### src/rtl/apb4_mmio_bridge.sv
// APB4 completer bridging onto a simple MMIO requester port, with address-window
// decode, one-wait-state writes and handshaked reads bounded by a timeout counter.
`timescale 1ns/1ps
module apb4_mmio_bridge #(
   parameter int          A_WIDTH   = 32,
   parameter int          D_WIDTH   = 32,
   parameter int unsigned ADDR_BASE = 0,
   parameter int unsigned ADDR_SIZE = 0,
   parameter int unsigned TIMEOUT   = 256
) (
   input  logic                   clk_i,
   input  logic                   rst_i,
   input  logic                   s_apb_psel,
   input  logic                   s_apb_penable,
   input  logic                   s_apb_pwrite,
   input  logic [A_WIDTH-1:0]     s_apb_paddr,
   input  logic [D_WIDTH-1:0]     s_apb_pwdata,
   input  logic [D_WIDTH/8-1:0]   s_apb_pstrb,
   output logic [D_WIDTH-1:0]     s_apb_prdata,
   output logic                   s_apb_pready,
   output logic                   s_apb_pslverr,
   output logic                   m_mmio_wr_en,
   output logic [A_WIDTH-1:0]     m_mmio_wr_addr,
   output logic [D_WIDTH-1:0]     m_mmio_wr_data,
   output logic [D_WIDTH/8-1:0]   m_mmio_wr_byteen,
   output logic                   m_mmio_rd_en,
   output logic [A_WIDTH-1:0]     m_mmio_rd_addr,
   input  logic [D_WIDTH-1:0]     m_mmio_rd_data,
   input  logic                   m_mmio_rd_valid
);

   localparam int S_WIDTH = D_WIDTH / 8;
   localparam int C_WIDTH = (TIMEOUT > 0) ? $clog2(TIMEOUT + 1) : 1;
   localparam logic [C_WIDTH-1:0] CNT_LAST = (TIMEOUT > 0) ? C_WIDTH'(TIMEOUT - 1) : '0;
   localparam logic [A_WIDTH-1:0] BASE = A_WIDTH'(ADDR_BASE);
   localparam logic [A_WIDTH-1:0] SIZE = A_WIDTH'(ADDR_SIZE);
   localparam bit HAS_TIMEOUT = (TIMEOUT != 0);
   localparam bit NO_DECODE   = (ADDR_SIZE == 0);

   typedef enum logic [2:0] {
      IDLE,
      WR,
      RD,
      RD_WAIT,
      ERR,
      RESP
   } state_t;

   state_t               state_reg;
   logic [C_WIDTH-1:0]   cnt_reg;
   logic [A_WIDTH-1:0]   addr_reg;
   logic [D_WIDTH-1:0]   wdata_reg;
   logic [S_WIDTH-1:0]   byteen_reg;
   logic                 wr_en_reg;
   logic                 rd_en_reg;
   logic [D_WIDTH-1:0]   prdata_reg;
   logic                 pready_reg;
   logic                 pslverr_reg;

   logic [A_WIDTH-1:0]   offset;
   logic                 in_window;

   // The subtraction wraps for addresses below the base, so the lower-bound test is explicit.
   always_comb begin
      offset    = s_apb_paddr - BASE;
      in_window = NO_DECODE || ((s_apb_paddr >= BASE) && (offset < SIZE));
   end

   always_ff @(posedge clk_i or posedge rst_i) begin
      if (rst_i) begin
         state_reg   <= IDLE;
         cnt_reg     <= '0;
         addr_reg    <= '0;
         wdata_reg   <= '0;
         byteen_reg  <= '0;
         wr_en_reg   <= 1'b0;
         rd_en_reg   <= 1'b0;
         prdata_reg  <= '0;
         pready_reg  <= 1'b0;
         pslverr_reg <= 1'b0;
      end else if (state_reg != IDLE && !s_apb_psel) begin
         // Requester walked away mid-transfer: drop everything, keep the last read data.
         wr_en_reg   <= 1'b0;
         rd_en_reg   <= 1'b0;
         pready_reg  <= 1'b0;
         pslverr_reg <= 1'b0;
         state_reg   <= IDLE;
      end else begin
         case (state_reg)
            IDLE: begin
               if (s_apb_psel && !s_apb_penable) begin
                  addr_reg   <= offset;
                  wdata_reg  <= s_apb_pwdata;
                  byteen_reg <= s_apb_pstrb;
                  if (!in_window) begin
                     state_reg <= ERR;
                  end else if (s_apb_pwrite) begin
                     wr_en_reg <= |s_apb_pstrb;
                     state_reg <= WR;
                  end else begin
                     rd_en_reg <= 1'b1;
                     state_reg <= RD;
                  end
               end
            end
            WR: begin
               wr_en_reg   <= 1'b0;
               pready_reg  <= 1'b1;
               pslverr_reg <= 1'b0;
               state_reg   <= RESP;
            end
            RD: begin
               rd_en_reg <= 1'b0;
               if (m_mmio_rd_valid) begin
                  prdata_reg  <= m_mmio_rd_data;
                  pslverr_reg <= 1'b0;
                  pready_reg  <= 1'b1;
                  state_reg   <= RESP;
               end else begin
                  cnt_reg   <= '0;
                  state_reg <= RD_WAIT;
               end
            end
            RD_WAIT: begin
               cnt_reg <= cnt_reg + C_WIDTH'(1);
               // Data arriving on the last allowed cycle still beats the timeout.
               if (m_mmio_rd_valid) begin
                  prdata_reg  <= m_mmio_rd_data;
                  pslverr_reg <= 1'b0;
                  pready_reg  <= 1'b1;
                  state_reg   <= RESP;
               end else if (HAS_TIMEOUT && cnt_reg == CNT_LAST) begin
                  prdata_reg  <= '0;
                  pslverr_reg <= 1'b1;
                  pready_reg  <= 1'b1;
                  state_reg   <= RESP;
               end
            end
            ERR: begin
               prdata_reg  <= '0;
               pslverr_reg <= 1'b1;
               pready_reg  <= 1'b1;
               state_reg   <= RESP;
            end
            RESP: begin
               pready_reg  <= 1'b0;
               pslverr_reg <= 1'b0;
               state_reg   <= IDLE;
            end
            default: state_reg <= IDLE;
         endcase
      end
   end

   assign s_apb_prdata     = prdata_reg;
   assign s_apb_pready     = pready_reg;
   assign s_apb_pslverr    = pslverr_reg;
   assign m_mmio_wr_en     = wr_en_reg;
   assign m_mmio_wr_addr   = addr_reg;
   assign m_mmio_wr_data   = wdata_reg;
   assign m_mmio_wr_byteen = byteen_reg;
   assign m_mmio_rd_en     = rd_en_reg;
   assign m_mmio_rd_addr   = addr_reg;

endmodule

### config.mk
export PLATFORM = ihp-sg13g2
export DESIGN_NAME = apb4_mmio_bridge
export DESIGN_NICKNAME = d
export VERILOG_FILES = /design/src/rtl/apb4_mmio_bridge.sv
export SDC_FILE = /design/constraint.sdc
export NUM_CORES = 1
export LEC_CHECK = 0
export BUFFER_PORTS_ARGS = -buffer_cell sg13g2_buf_1
export CAP_MARGIN = 20
export CORE_MARGIN = 17
export CORE_UTILIZATION = 41
export DETAILED_ROUTE_END_ITERATION = 10
export GPL_TIMING_DRIVEN = 0
export PLACE_DENSITY = 0.71
export SETUP_SLACK_MARGIN = 0.4
export SYNTH_ARGS = -nofsm -noshare
export SYNTH_HDL_FRONTEND = slang
export SYNTH_SLANG_ARGS = --single-unit
### constraint.sdc
create_clock -name clk_i -period 3.54 [get_ports clk_i]
set_input_delay 0.177 -clock clk_i [delete_from_list [all_inputs] [get_ports clk_i]]
set_output_delay 0.177 -clock clk_i [all_outputs]
set_load 0.005 [all_outputs]
# == Yosys cells after proc, flatten, opt, wreduce, memory -nomap -nowiden ==
# Cells that the tools add are included.
# totals
register_bits,116
input_bits,106
out_inout_bits,136
wordCells,79
# op_classes
n_addsub,1
n_eq_ne,14
mux,30
n_bitwise,1
reduce_logical,23
# op_table
operator,count
2-to-1 mux 32 bit,3
one-hot mux 32 bit (3 select lines),1
one-hot mux 9 bit (2 select lines),1
AND reduction 3 bit,6
2-to-1 mux 3 bit,5
inequality test 3 bit (second input constant),5
2-to-1 mux 1 bit,13
one-hot mux 3 bit (4 select lines),1
nonzero test 3 bit,4
nonzero test 5 bit,2
adder 9 x 1 -> 9 bit (second input constant),1
== test 9 x 8 -> 1 bit (second input constant),1
2-to-1 mux 9 bit,1
one-hot mux 1 bit (4 select lines),2
== test 3 x 2 -> 1 bit (second input constant),2
== test 3 bit (second input constant),2
inequality test 2 bit (second input constant),2
inequality test 4 bit (second input constant),1
one-hot mux 1 bit (2 select lines),2
AND reduction 4 bit,1
OR reduction 2 bit,2
OR reduction 4 bit,1
== test 3 x 1 -> 1 bit (second input constant),1
logical NOT 3 bit,1
6 further kinds,8

# == Longest topological paths before layout ==
# Gate-level depths: netlist of run 1.
# logic_depth
ltp_word,5
mapped_depth,9

# == Least setup slack after synthesis of run 1 ==
# OpenSTA, ideal clock, no wires.
# synth_timing
path_kind,register -> register
start,register cnt_reg[0]
end,register prdata_reg[0] (netlist: s_apb_prdata[0])
setup_time_ns,0.119
t_arrival_ns,0.977
slack_ns,2.445
path_stages_with_launch,8
path_buffers,2
synth_period_minus_slack_ns,1.095
path_cell_list,dfrbpq_1 nand4_1 nor3_2 nand2b_2 nand3b_1 buf_4 buf_8 a21o_1
# synth_between
elab_chain_cells,3
# synth_rtl
item,line,text
from (decl),50,logic [C_WIDTH-1:0] cnt_reg;
from (signal assigned),125,cnt_reg <= cnt_reg + C_WIDTH'(1);
== test 9 x 8 -> 1 bit,132,end else if (HAS_TIMEOUT && cnt_reg == CNT_LAST) begin
inequality test 3 bit (no line),n/a,
AND reduction 4 bit (no line),n/a,
to (signal assigned),115,prdata_reg <= m_mmio_rd_data;
to (signal assigned),128,prdata_reg <= m_mmio_rd_data;
to (decl),56,logic [D_WIDTH-1:0] prdata_reg;
# Every way passes these cells.
# A chain may end at the register's enable or synchronous reset.

# == Worst setup path after layout of run 1 ==
# layout_timing
start,register state_reg[0]
end,register wdata_reg[26] (netlist: m_mmio_wr_data[26])
# layout_between
elab_chain_cells,4
# layout_rtl
item,line,text
from (decl),49,state_t state_reg;
from (signal assigned),71,state_reg <= IDLE;
from (signal assigned),87,state_reg <= IDLE;
from (signal assigned),96,state_reg <= ERR;
nonzero test 3 bit,81,end else if (state_reg != IDLE && !s_apb_psel) begin
logical AND 1 bit,81,
NOT 1 bit (no line),n/a,
AND reduction 3 bit (no line) *,n/a,
to (signal assigned),93,wdata_reg <= s_apb_pwdata;
to (decl),52,logic [D_WIDTH-1:0] wdata_reg;
# Every way passes the cells marked *; elsewhere a longest branch is shown, timed or not.

==> results of run 1 <==
==> how the worst max path moves through the flow <==
stage / from / slack (ps) / depth (start not counted) / end
after floorplan: rst_i / 1170 / 1 / cnt_reg[0]$_DFFE_PP0P_
after global placement: rst_i / 470 / 2 / m_mmio_wr_data[4]$_DFFE_PP0P_
after detailed placement: state_reg[1]$_DFFE_PP0P_ / 1720 / 10 / m_mmio_wr_data[23]$_DFFE_PP0P_
after CTS: state_reg[0]$_DFFE_PP0P_ / 1690 / 10 / m_mmio_wr_data[28]$_DFFE_PP0P_
after global routing: state_reg[0]$_DFFE_PP0P_ / 1580 / 10 / m_mmio_wr_data[26]$_DFFE_PP0P_
final: state_reg[0]$_DFFE_PP0P_ / 1710 / 10 / m_mmio_wr_data[26]$_DFFE_PP0P_
==> synthesized netlist by cell type <==
master | n | area share
buf_4 | 2 | 0.0032
dfrbpq_1 | 116 | 0.63
nand3b_1 | 3 | 0.0042
buf_2 | 8 | 0.0080
and2_1 | 35 | 0.035
nor3_2 | 2 | 0.0036
a21o_1 | 34 | 0.048
inv_1 | 6 | 0.0036
nor2b_1 | 3 | 0.0030
nand2b_2 | 1 | 0.0016
a21oi_1 | 4 | 0.0040
mux2_1 | 68 | 0.14
or2_1 | 4 | 0.0040
a221oi_1 | 3 | 0.0048
and4_1 | 2 | 0.0032
nor4_1 | 1 | 0.0012
o21ai_1 | 24 | 0.024
buf_1 | 37 | 0.030
nand3_1 | 4 | 0.0040
nand2b_1 | 4 | 0.0040
nor2_1 | 13 | 0.010
and3_1 | 2 | 0.0028
nand4_1 | 2 | 0.0024
a22oi_1 | 2 | 0.0024
buf_8 | 8 | 0.021
nand2_1 | 9 | 0.0072
nor2_2 | 1 | 0.0012
==> metal layers <==
layer | GRT usage | up-vias | share of wire
Metal1 | - | 2235 | -
Metal5 | 0 | - | 0
Metal2 | 0.2373 | 2064 | 0.56
Metal3 | 0.1348 | 65 | 0.42
Metal4 | 0.003082 | 0 | 0.022
==> worst max-delay path, stage by stage (launching register included) <==
cell,delay [ps]
dfrbpq_1,180
buf_8,80
buf_1,130
nor3_2,200
nand3b_1,110
buf_2,160
buf_8,100
buf_1,220
buf_8,140
buf_1,190
mux2_1,190
==> where the power goes <==
part | total [W] | switching (W) | internal [W]
Clock | 0.00186 | 0.000510 | 0.00135
Combinational | 0.000973 | 0.000417 | 0.000556
Sequential | 0.00262 | 0.000192 | 0.00243
Total | 0.00545 | 0.00112 | 0.00433
==> area by class of cell <==
cell class                 instances  area, um2
clock buffer                      49       1504
multi-input combinational        221       2781
timing repair buffer             341       3019
inverter                           6      32.66
clock inverter                    12      65.32
fill                             997       7660
sequential                       116       5683
buffer                            55      558.8
==> logic make-up after synthesis <==
| logic type | share of synthesized area |
|---|---|
| AND/OR/NAND/NOR | 0.08796 |
| AO/OA/AOI/OAI | 0.08294 |
| flip-flops | 0.6275 |
| multiplexers | 0.1362 |
| buffers and inverters | 0.06532 |
==> per-stage QoR <==
| step | std cells | total power, W | hold slack [ps] | cell area (um2) |
|---|---|---|---|---|
| 2_1_floorplan | 398 | 0.003042 | 260.9 | 9056 |
| 3_3_place_gp | 639 | 0.003514 | 294.5 | 10800 |
| 3_5_place_dp | 679 | 0.003551 | 300.3 | 11100 |
| 4_1_cts | 783 | 0.005453 | 0.005107 | 13370 |
| 5_1_grt | 800 | 0.005675 | -2.902 | 13640 |
| 6_report | 800 | 0.005448 | 14.92 | 13640 |
==> placed cells by master, fill, tap and decap left out <==
cell type / count
and2_1: 35
nand2b_1: 4
buf_4: 2
a22oi_1: 2
dlygate4sd3_1: 60
nor2_1: 13
a221oi_1: 3
and3_1: 2
dfrbpq_1: 116
nand3_1: 4
nand3b_1: 3
nand4_1: 2
buf_1: 318
and4_1: 2
nand2b_2: 1
nor2_2: 1
buf_2: 8
nor4_1: 1
nor2b_1: 3
mux2_1: 68
buf_16: 16
nor3_2: 2
a21oi_1: 4
buf_8: 41
nand2_1: 9
a21o_1: 34
or2_1: 4
inv_1: 18
o21ai_1: 24
==> metrics.md, run 1 <==
| Metric | Value |
|---|---|
| Status | finished with violations |
| Failing checks | max-fanout violations |
| Diode count | 0 |
| Pre-CTS setup slack | 1717 ps |
| Max-slew violations | 0 |
| GRT Overall Usage | 0.09079 |
| Drt total wl | approximately 23000 um |
| Critical path arrival | 2070 ps |
| Maximum VDD drop | about 5.4 mV |
| # nets final | 896 |
| Seq/Total Area, Yosys | 0.6275 |
| Count of hold-fix buffers inserted at cts | 43 |
| FP Rows | 38 |
| Post-route clock period utilization | 0.5162 |
| Worst-path clk slew | 20 ps |
| Lkg Pwr | 606.1 nW |
| Overflow after GRT | 0 |
| Max-fanout violation count | 1 |
| Max_cap viols | 0 |
| Boundary Pins | 242 |
| Hold WC Path Type | input pin to flop |
| Height of the die | 182.6 um |
| Share of cells above drive strength 1 | 0.08875 |
| WL/cell | 28.72 um |
| Critical Path Start Type | flop |
| R2r startpoint | state_reg[0]$_DFFE_PP0P_ |
| FF+latch count, synth | 116 |
| DRC | 0 |
| Die ar. | 0.03335 mm2 |
| Synthesized cell area | 0.009056 mm2 |
| Number of DRC markers in iteration 0 | 230 |
| Via count | 4364 |
| Clock root cell | buf_8 |
| R2R Setup Slk | roughly 1700 ps |
| Syn Nets | 504 |
| Initial antenna violation count | 0 |
| Largest net degree at the start of global routing | 17 |
| Synth cell types | 27 |
| First-pass GRT wire length | 34470 um |
| Max Freq | 0.5472 GHz |
| R2R Path End | m_mmio_wr_data[26]$_DFFE_PP0P_ |
| Port-buffer cells | 241 |
| Number of buffers created by CTS | 49 |
| Final setup vio count | 0 |
| Post-CTS Setup Bufs | 0 |
| Post-CTS resize count | 0 |
| TNS Setup | 0 ps |
| Area grow syn2layout | 50.67% |
| Worst EP required | 3780 ps |
| CTS sink cnt | 116 |
| Hold path start | s_apb_paddr[10] |
| Post-DP HPWL | 16950 um |
| RSZ-0062 raised after global routing | false |
| Clk Latency, worst-skew pair | around 370 ps |
| Shortest period the worst path allows | between 1500 and 2000 ps |
| Initial Utilization | 0.4251 |
| Post-Syn Instances | a little under 400 |
| Setup Skew | 14.79 ps |
| Worst Path Max Fanout | 8 |
| Clock Tree Buf Depth | 3 |
| Endpoint, Worst Hold | m_mmio_rd_addr[10]$_DFFE_PP0P_ |
| Layout Utilization | 0.6404 |
| H-tree depth | 5 |
| Fin. Hold Viols | 0 |
| Routed Antenna Nets | 0 |
| DRT Pass-1 Iters | 4 |
| Metal4 routed wirelength | 502 um |
| Die width | 182.6 um |
| Pwr Density | 399.3 mW/mm2 |
| R2r worst-path depth | 10 |
| Vias in the first global route | 4640 |
| Total core area | 0.02130 mm2 |
| Worst Tran Pin Value | approximately 300 ps |
| CP Class | flop to flop |
| CTS tree | built |
| Worst Setup End Kind | flop |
| Gpl congestion | 0.5852 |
| Hold path depth | 2 |
| Min setup slack post-route | 1713 ps |
| Wl on Metal2 | between 10000 and 15000 um |
| Mapped Avg Cell Area | 22.75 um2 |
| Tap Cells | 0 |
| Vias per cell | between 5 and 6 |
| Synth Warn # | 1 |
| Metal3 routed WL | around 9600 um |
| Max-slew headroom | 0.8806 |
Note: power is estimated with default switching activity, not from simulation.
==> run 2, diff against run 1 <==
PLACE_DENSITY = 0.74   (was 0.71)
clock period = 1.6 ns   (was 3.54 ns; I/O delays follow)
==> run 2 against run 1 <==
The flow still finishes with violations (max-fanout violations). Worst hold slack improved by 130 ps. Design area rose by 16%. Global-route usage rose by 1.7 points. Cell count rose by 13%.
==> metrics.md, run 2 (same netlist as run 1, synthesis figures left out) <==
| Metric | Value |
|---|---|
| Max-fanout violation count | 1 |
| Pwr Density | 801.8 mW/mm2 |
| Worst Setup End Kind | flop |
| Psw | approximately 0.0027 W |
| Routed Antenna Nets | 0 |
| DRC | 0 |
| FP Rows | 38 |
| Final setup vio count | 0 |
| Logic gate share of total power | 0.212 |
| Clock root cell | buf_8 |
| R2R Path End | s_apb_prdata[22]$_DFFE_PP0P_ |
| Layout Utilization | 0.7401 |
| Clk pwr share | 0.328 |
| Crit-path slowest cell | dfrbpq_2 |
| H-tree depth | 5 |
| Initial Utilization | 0.4251 |
| Initial antenna violation count | 0 |
| Share of cells above drive strength 1 | 0.1310 |
| GR Layer Usage Metal2 | 0.2983 |
| Worst-path clk slew | 20 ps |
| Fin. Hold Viols | 0 |
| Tap Cells | 0 |
| Seq pwr share | 0.460 |
| Max-slew headroom | 0.8989 |
| Height of the die | 182.6 um |
| Pre-CTS setup slack | -203.7 ps |
| Min setup slack post-route | 272.3 ps |
| Filler cells | approximately 800 |
| Endpoint, Worst Hold | state_reg[2]$_DFFE_PP0P_ |
| CP max stage delay | 180 ps |
| Max Freq | 0.7532 GHz |
| Busiest layer in global routing | Metal2 |
| Top delay family on crit path | buffers and inverters |
| Number of buffers created by CTS | 49 |
| Worst EP required | 1840 ps |
| Port-buffer cells | 241 |
| Worst Tran Pin Value | about 250 ps |
| Critical path arrival | 1570 ps |
| CP Class | flop to flop |
| Hold path start | m_mmio_rd_valid |
| Max_cap viols | 0 |
| Critical Path Start Type | flop |
| Diode count | 0 |
| Via count | 5029 |
| Critical path cell sequence | buf_8 -> buf_16 -> buf_1 -> nor2b_2 -> and3_1 -> buf_2 -> buf_1 -> buf_4 -> and2_1 -> a21o_1 |
| R2R Setup Slk | 270 ps |
| Buffers & Inverters on Critical Path | 6 |
| Hold WC Path Type | input pin to flop |
| Pint | 0.009955 W |
| Total core area | 0.02130 mm2 |
| GR Layer Usage Metal3 | 0.1455 |
| Drt total wl | 27640 um |
| Number of DRC markers in iteration 0 | 407 |
| Worst Path Max Fanout | 8 |
| Vias in the first global route | 5205 |
| Lkg Pwr | 531.9 nW |
| First-pass GRT wire length | between 40000 and 50000 um |
| Worst Hold Margin | 147.3 ps |
| Clock Tree Buf Depth | 3 |
| Failing checks | max-fanout violations |
| R2r startpoint | state_reg[2]$_DFFE_PP0P_ |
| GRT Overall Usage | 0.1076 |
| Most frequent cells in the layout | buf_1, dfrbpq_1, dlygate4sd3_1, mux2_1, buf_8 |
| Die width | 182.6 um |
| Setup Skew | 17.04 ps |
| Largest net degree at the start of global routing | 17 |
| CTS tree | built |
| Shortest period the worst path allows | 1328 ps |
| Hold path depth | 4 |
| # nets final | roughly 1000 |
| Post-route clock period utilization | 0.8298 |
| DRT Pass-1 Iters | 5 |
| WL/cell | roughly 31 um |
| R2r worst-path depth | 10 |
| Maximum VDD drop | 9.953 mV |
| RSZ-0062 raised after global routing | true |
| Overflow after GRT | 0 |
| Die ar. | 0.03335 mm2 |
| Clk Latency, worst-skew pair | 370 ps |
| Status | finished with violations |
| Boundary Pins | about 240 |
| Vias per cell | 5.582 |
| Most common cell after layout, fill and taps aside | buf_1 |
| Gpl congestion | 0.6032 |
| Cell mode on critical path | buf_1 |
| Sw Share | 0.2125 |
| Post-DP HPWL | 17040 um |
| GR Layer Usage Metal4 | 0.005092 |
| CTS sink cnt | around 120 |
| Area grow syn2layout | 74.11% |
| Max-slew violations | 0 |
## run 2: changes by cell type in the layout (fill, tap and decap cells not counted), moves of 2 or more
cell	previous run	this run
dfrbpq_2	0	10
buf_8	41	51
dfrbpq_1	116	106
dlygate4sd3_1	60	104
buf_16	16	36
inv_1	18	16
buf_1	318	342
buf_2	8	6
buf_4	2	7
## run 2: what timing repair did
| action | 4_1_cts | 5_1_grt |
|---|---|---|
| resized for setup | 66 | 46 |
| endpoints found under the setup margin | 113 | 101 |
| pin swaps | 35 | 13 |
| setup buffers | 41 | 16 |
| hold buffers | 104 | 0 |
| hold endpoints to repair | 103 | 0 |
## run 2: worst max-delay path by stage
stage                                         from                              to  cells past startpoint
after CTS                 state_reg[2]$_DFFE_PP0P_    s_apb_prdata[10]$_DFFE_PP0P_                     12
after detailed placement  state_reg[0]$_DFFE_PP0P_  m_mmio_wr_data[22]$_DFFE_PP0P_                     10
after floorplan             cnt_reg[0]$_DFFE_PP0P_     s_apb_prdata[0]$_DFFE_PP0P_                      7
final                     state_reg[2]$_DFFE_PP0P_    s_apb_prdata[22]$_DFFE_PP0P_                     10
after global placement      cnt_reg[0]$_DFFE_PP0P_    s_apb_prdata[26]$_DFFE_PP0P_                      7
after global routing        cnt_reg[0]$_DFFE_PP0P_       s_apb_pslverr$_DFFE_PP0P_                     11
## run 2: metrics by stage
step / cells / area [um2] / total power, W / setup TNS [ps]
2_1_floorplan: 398 / 9061 / 0.006708 / 0
3_3_place_gp: 639 / 10810 / 0.007728 / 0
3_5_place_dp: 679 / 11100 / 0.007847 / -3191
4_1_cts: 885 / 15140 / 0.01238 / 0
5_1_grt: 901 / 15770 / 0.01312 / 0
6_report: 901 / 15770 / 0.01264 / 0
## run 2: power by group through the flow
| stage | Combinational (W) | Clock (W) | Sequential, W |
|---|---|---|---|
| floorplan | 0.000966 | 0 | 0.00574 |
| global placement | 0.00197 | 0 | 0.00576 |
| detailed placement | 0.00205 | 0 | 0.00579 |
| CTS | 0.00243 | 0.00416 | 0.00579 |
| global route | 0.00289 | 0.00434 | 0.00589 |
| finish | 0.00268 | 0.00415 | 0.00582 |
## run 2: layer usage
layer / vias to the layer above / wire, um
Metal1: 2441 / -
Metal2: 2391 / 15880
Metal3: 197 / 10520
Metal4: 0 / 1241
Metal5: - / 0
## run 2: layout make-up
cell class              instances  area (um2)  share of cell area
repair buffers                442        4881              0.3096
plain buffers                  55       787.5             0.04994
multi-input cells             221        2789              0.1769
clock inverters                12       65.32            0.004143
flip-flops and latches        116        5701              0.3616
inverters                       6       39.92            0.002532
clock buffers                  49        1504             0.09540
## run 2: worst register-to-register path, stage delays in order, from the launching register on
cell,delay (ps)
dfrbpq_2,180
buf_8,80
buf_16,70
buf_1,80
nor2b_2,70
and3_1,150
buf_2,110
buf_1,130
buf_4,150
and2_1,120
a21o_1,90
==> run 3, diff against run 2 <==
ABC_AREA = 1   (was default)
clock period = 1.1 ns   (was 1.6 ns; I/O delays follow)
==> run 3 against run 2 <==
The run ends with max-fanout violations, negative setup slack unresolved. Synthesized area down 0.30%. Non-clock buffer count increased by 65. Combinational power grew to 3.6 times the previous value. Flip-flop and latch count is the same. Critical endpoint is now cnt_reg[6]$_DFFE_PP0P_.
==> metrics.md, run 3 <==
| Metric | Value |
|---|---|
| Status | finished with violations |
| Failing checks | max-fanout violations, negative setup slack |
| Port-buffer cells | approximately 240 |
| Drt total wl | between 30000 and 40000 um |
| Vias in the first global route | 5373 |
| Count leader, synth | dfrbpq_1 |
| Pre-CTS setup slack | -781.6 ps |
| H-tree depth | 5 |
| Worst EP required | 1330 ps |
| Via count | 5824 |
| Tap Cells | 0 |
| Initial antenna violation count | 0 |
| Height of the die | 182.4 um |
| Shortest period the worst path allows | 1530 ps |
| Number of buffers created by CTS | 49 |
| Maximum VDD drop | 19.59 mV |
| CTS tree | built |
| Synth cell types | 22 |
| FF+latch count, synth | 116 |
| Most common cell after layout, fill and taps aside | buf_1 |
| Total core area | 0.02124 mm2 |
| Fin. Hold Viols | 0 |
| Synth Warn # | 1 |
| Mapped Avg Cell Area | 20.76 um2 |
| Clock root cell | buf_8 |
| Vias per cell | 5.772 |
| Diode count | 0 |
| Seq/Total Area, Yosys | 0.6294 |
| Final setup vio count | 111 |
| Clk Latency, worst-skew pair | around 360 ps |
| Share of cells above drive strength 1 | 0.3944 |
| Area contributors post-synth | dfrbpq_1, mux2_1, nand2_1, o21ai_1, buf_1 |
| DRT Pass-1 Iters | 5 |
| RSZ-0062 raised after global routing | true |
| Max-slew violations | 0 |
| Worst-path clk slew | 30 ps |
| Hold WC Path Type | input pin to flop |
| Synth cell count leaders | dfrbpq_1, nand2_1, mux2_1, o21ai_1, buf_1 |
| Pwr Density | about 1500 mW/mm2 |
| Max Freq | 0.6535 GHz |
| First-pass GRT wire length | roughly 42000 um |
| Largest net degree at the start of global routing | 17 |
| Synthesized cell area | 0.009028 mm2 |
| Post-route clock period utilization | 1.391 |
| Pwr Total | 0.02554 W |
| Min setup slack post-route | -430.3 ps |
| Die width | 182.4 um |
| Overflow after GRT | 0 |
| FP Rows | 38 |
| GRT Overall Usage | 0.1115 |
| Worst Tran Pin Value | 251.4 ps |
| Area grow syn2layout | 94.98% |
| Max-fanout violation count | 1 |
| Hold path depth | 3 |
| Max-slew headroom | 0.8998 |
| Setup Skew | between 5 and 6 ps |
| Max_cap viols | 0 |
| Ys flop type | dfrbpq_1 |
| Initial Utilization | 0.4252 |
| Non-filler instance count after layout | just over 1000 |
| Routed Antenna Nets | 0 |
| DRC | 0 |
| WL/cell | 34.17 um |
| R2r worst-path depth | 17 |
| Lkg Pwr | 474.6 nW |
| Clock Tree Buf Depth | 3 |
| Final instance area | around 0.018 mm2 |
| Post-Syn Instances | between 400 and 500 |
| Post-DP HPWL | 17410 um |
| Placed cell count | 715 |
| CTS sink cnt | 116 |
| Syn Nets | 541 |
| Critical Path Start Type | flop |
| Cell taking the most area after synthesis | dfrbpq_1 |
| Critical path arrival | 1760 ps |
| Boundary Pins | 242 |
| Synth top area share | 0.6294 |
| Number of DRC markers in iteration 0 | around 440 |
| Worst Path Max Fanout | 3 |
| Gpl congestion | 0.6053 |
| Dpl cell area | 0.01143 mm2 |
| # nets final | 1104 |
| Most frequent cells in the layout | buf_1, buf_2, dlygate4sd3_1, dfrbpq_2, buf_8 |
| Worst Setup End Kind | flop |
| Die ar. | 0.03327 mm2 |
| CP Class | flop to flop |
| Worst Hold Margin | 68.14 ps |
run 3: cell count changes in the layout (fill, tap and decap cells not counted), sizes merged, moves of 15 or more:
cell	previous run	this run
a21o	34	0
o21ai	24	39
and2	35	0
buf	442	508
inv	18	38
nand2	9	76
run 3: worst paths after layout:
path / slack, ps / start / to
setup / recovery: -430 / cnt_reg[0]$_DFFE_PP0P_ / cnt_reg[6]$_DFFE_PP0P_
hold / removal: 70 / s_apb_psel / m_mmio_rd_en$_DFFE_PP0P_
setup reg to reg: -430 / cnt_reg[0]$_DFFE_PP0P_ / cnt_reg[6]$_DFFE_PP0P_
hold reg to reg: 300 / s_apb_prdata[25]$_DFFE_PP0P_ / s_apb_prdata[25]$_DFFE_PP0P_
max in group asynchronous: 450 / rst_i / m_mmio_rd_addr[3]$_DFFE_PP0P_
min in group asynchronous: 230 / rst_i / s_apb_prdata[8]$_DFFE_PP0P_
run 3: timing repair:
action / 4_1_cts / 5_1_grt
cloned: 0 / 0
pin swaps: 40 / 16
gates resized for setup: 218 / 185
endpoints found under the setup margin: 249 / 291
hold buffers: 104 / 0
endpoints found under the hold margin: 103 / 0
setup buffers: 66 / 62
run 3: power breakdown:
group | total, W | internal [W] | switching (W)
Sequential | 0.00975 | 0.00874 | 0.00100
Clock | 0.00616 | 0.00435 | 0.00181
Combinational | 0.00964 | 0.00599 | 0.00365
run 3: layout make-up:
type                       count  area (um2)
timing repair buffer         512        6252
clock inverter                12       65.32
buffer                        50       929.0
sequential                   116        5841
clock buffer                  50        1511
inverter                      26       181.4
fill                         636        3632
multi-input combinational    243        2823
run 3: cell families (layout without fill, tap and decap cells):
logic type,Yosys count,after routing,synth area share
compound gates,57,57,0.05727
buf+inv,76,650,0.07737
flops,116,116,0.6294
mux,64,64,0.1286
simple gates,122,122,0.1073
run 3: metal layers:
| layer | routed length, um | vias to the layer above | share of wire | global-route usage |
|---|---|---|---|---|
| Metal2 | 19190 | 2819 | 0.56 | 0.2988 |
| Metal5 | 24 | - | 0.00070 | 0 |
| Metal1 | - | 2657 | - | - |
| Metal3 | 12560 | 344 | 0.36 | 0.1562 |
| Metal4 | 2699 | 4 | 0.078 | 0.008892 |
run 3: critical path: stages (launching register included):
cell and delay (ps):
dfrbpq_2 190, nand2_2 60, nor3_2 90, buf_1 90, buf_2 70, buf_1 60, buf_1 70, buf_2 80
buf_2 70, buf_1 60, buf_2 70, buf_1 70, buf_1 70, buf_2 90, nand2_2 50, inv_2 40
nand4_1 120, o21ai_1 60
run 3: per-stage QoR:
stage          TNS (ps)  utilization
6_report         -19490       0.8289
5_1_grt          -28310       0.8289
4_1_cts          -12090       0.7602
3_5_place_dp     -70920       0.5384
3_3_place_gp      -6646       0.5250
2_1_floorplan     -2397            -
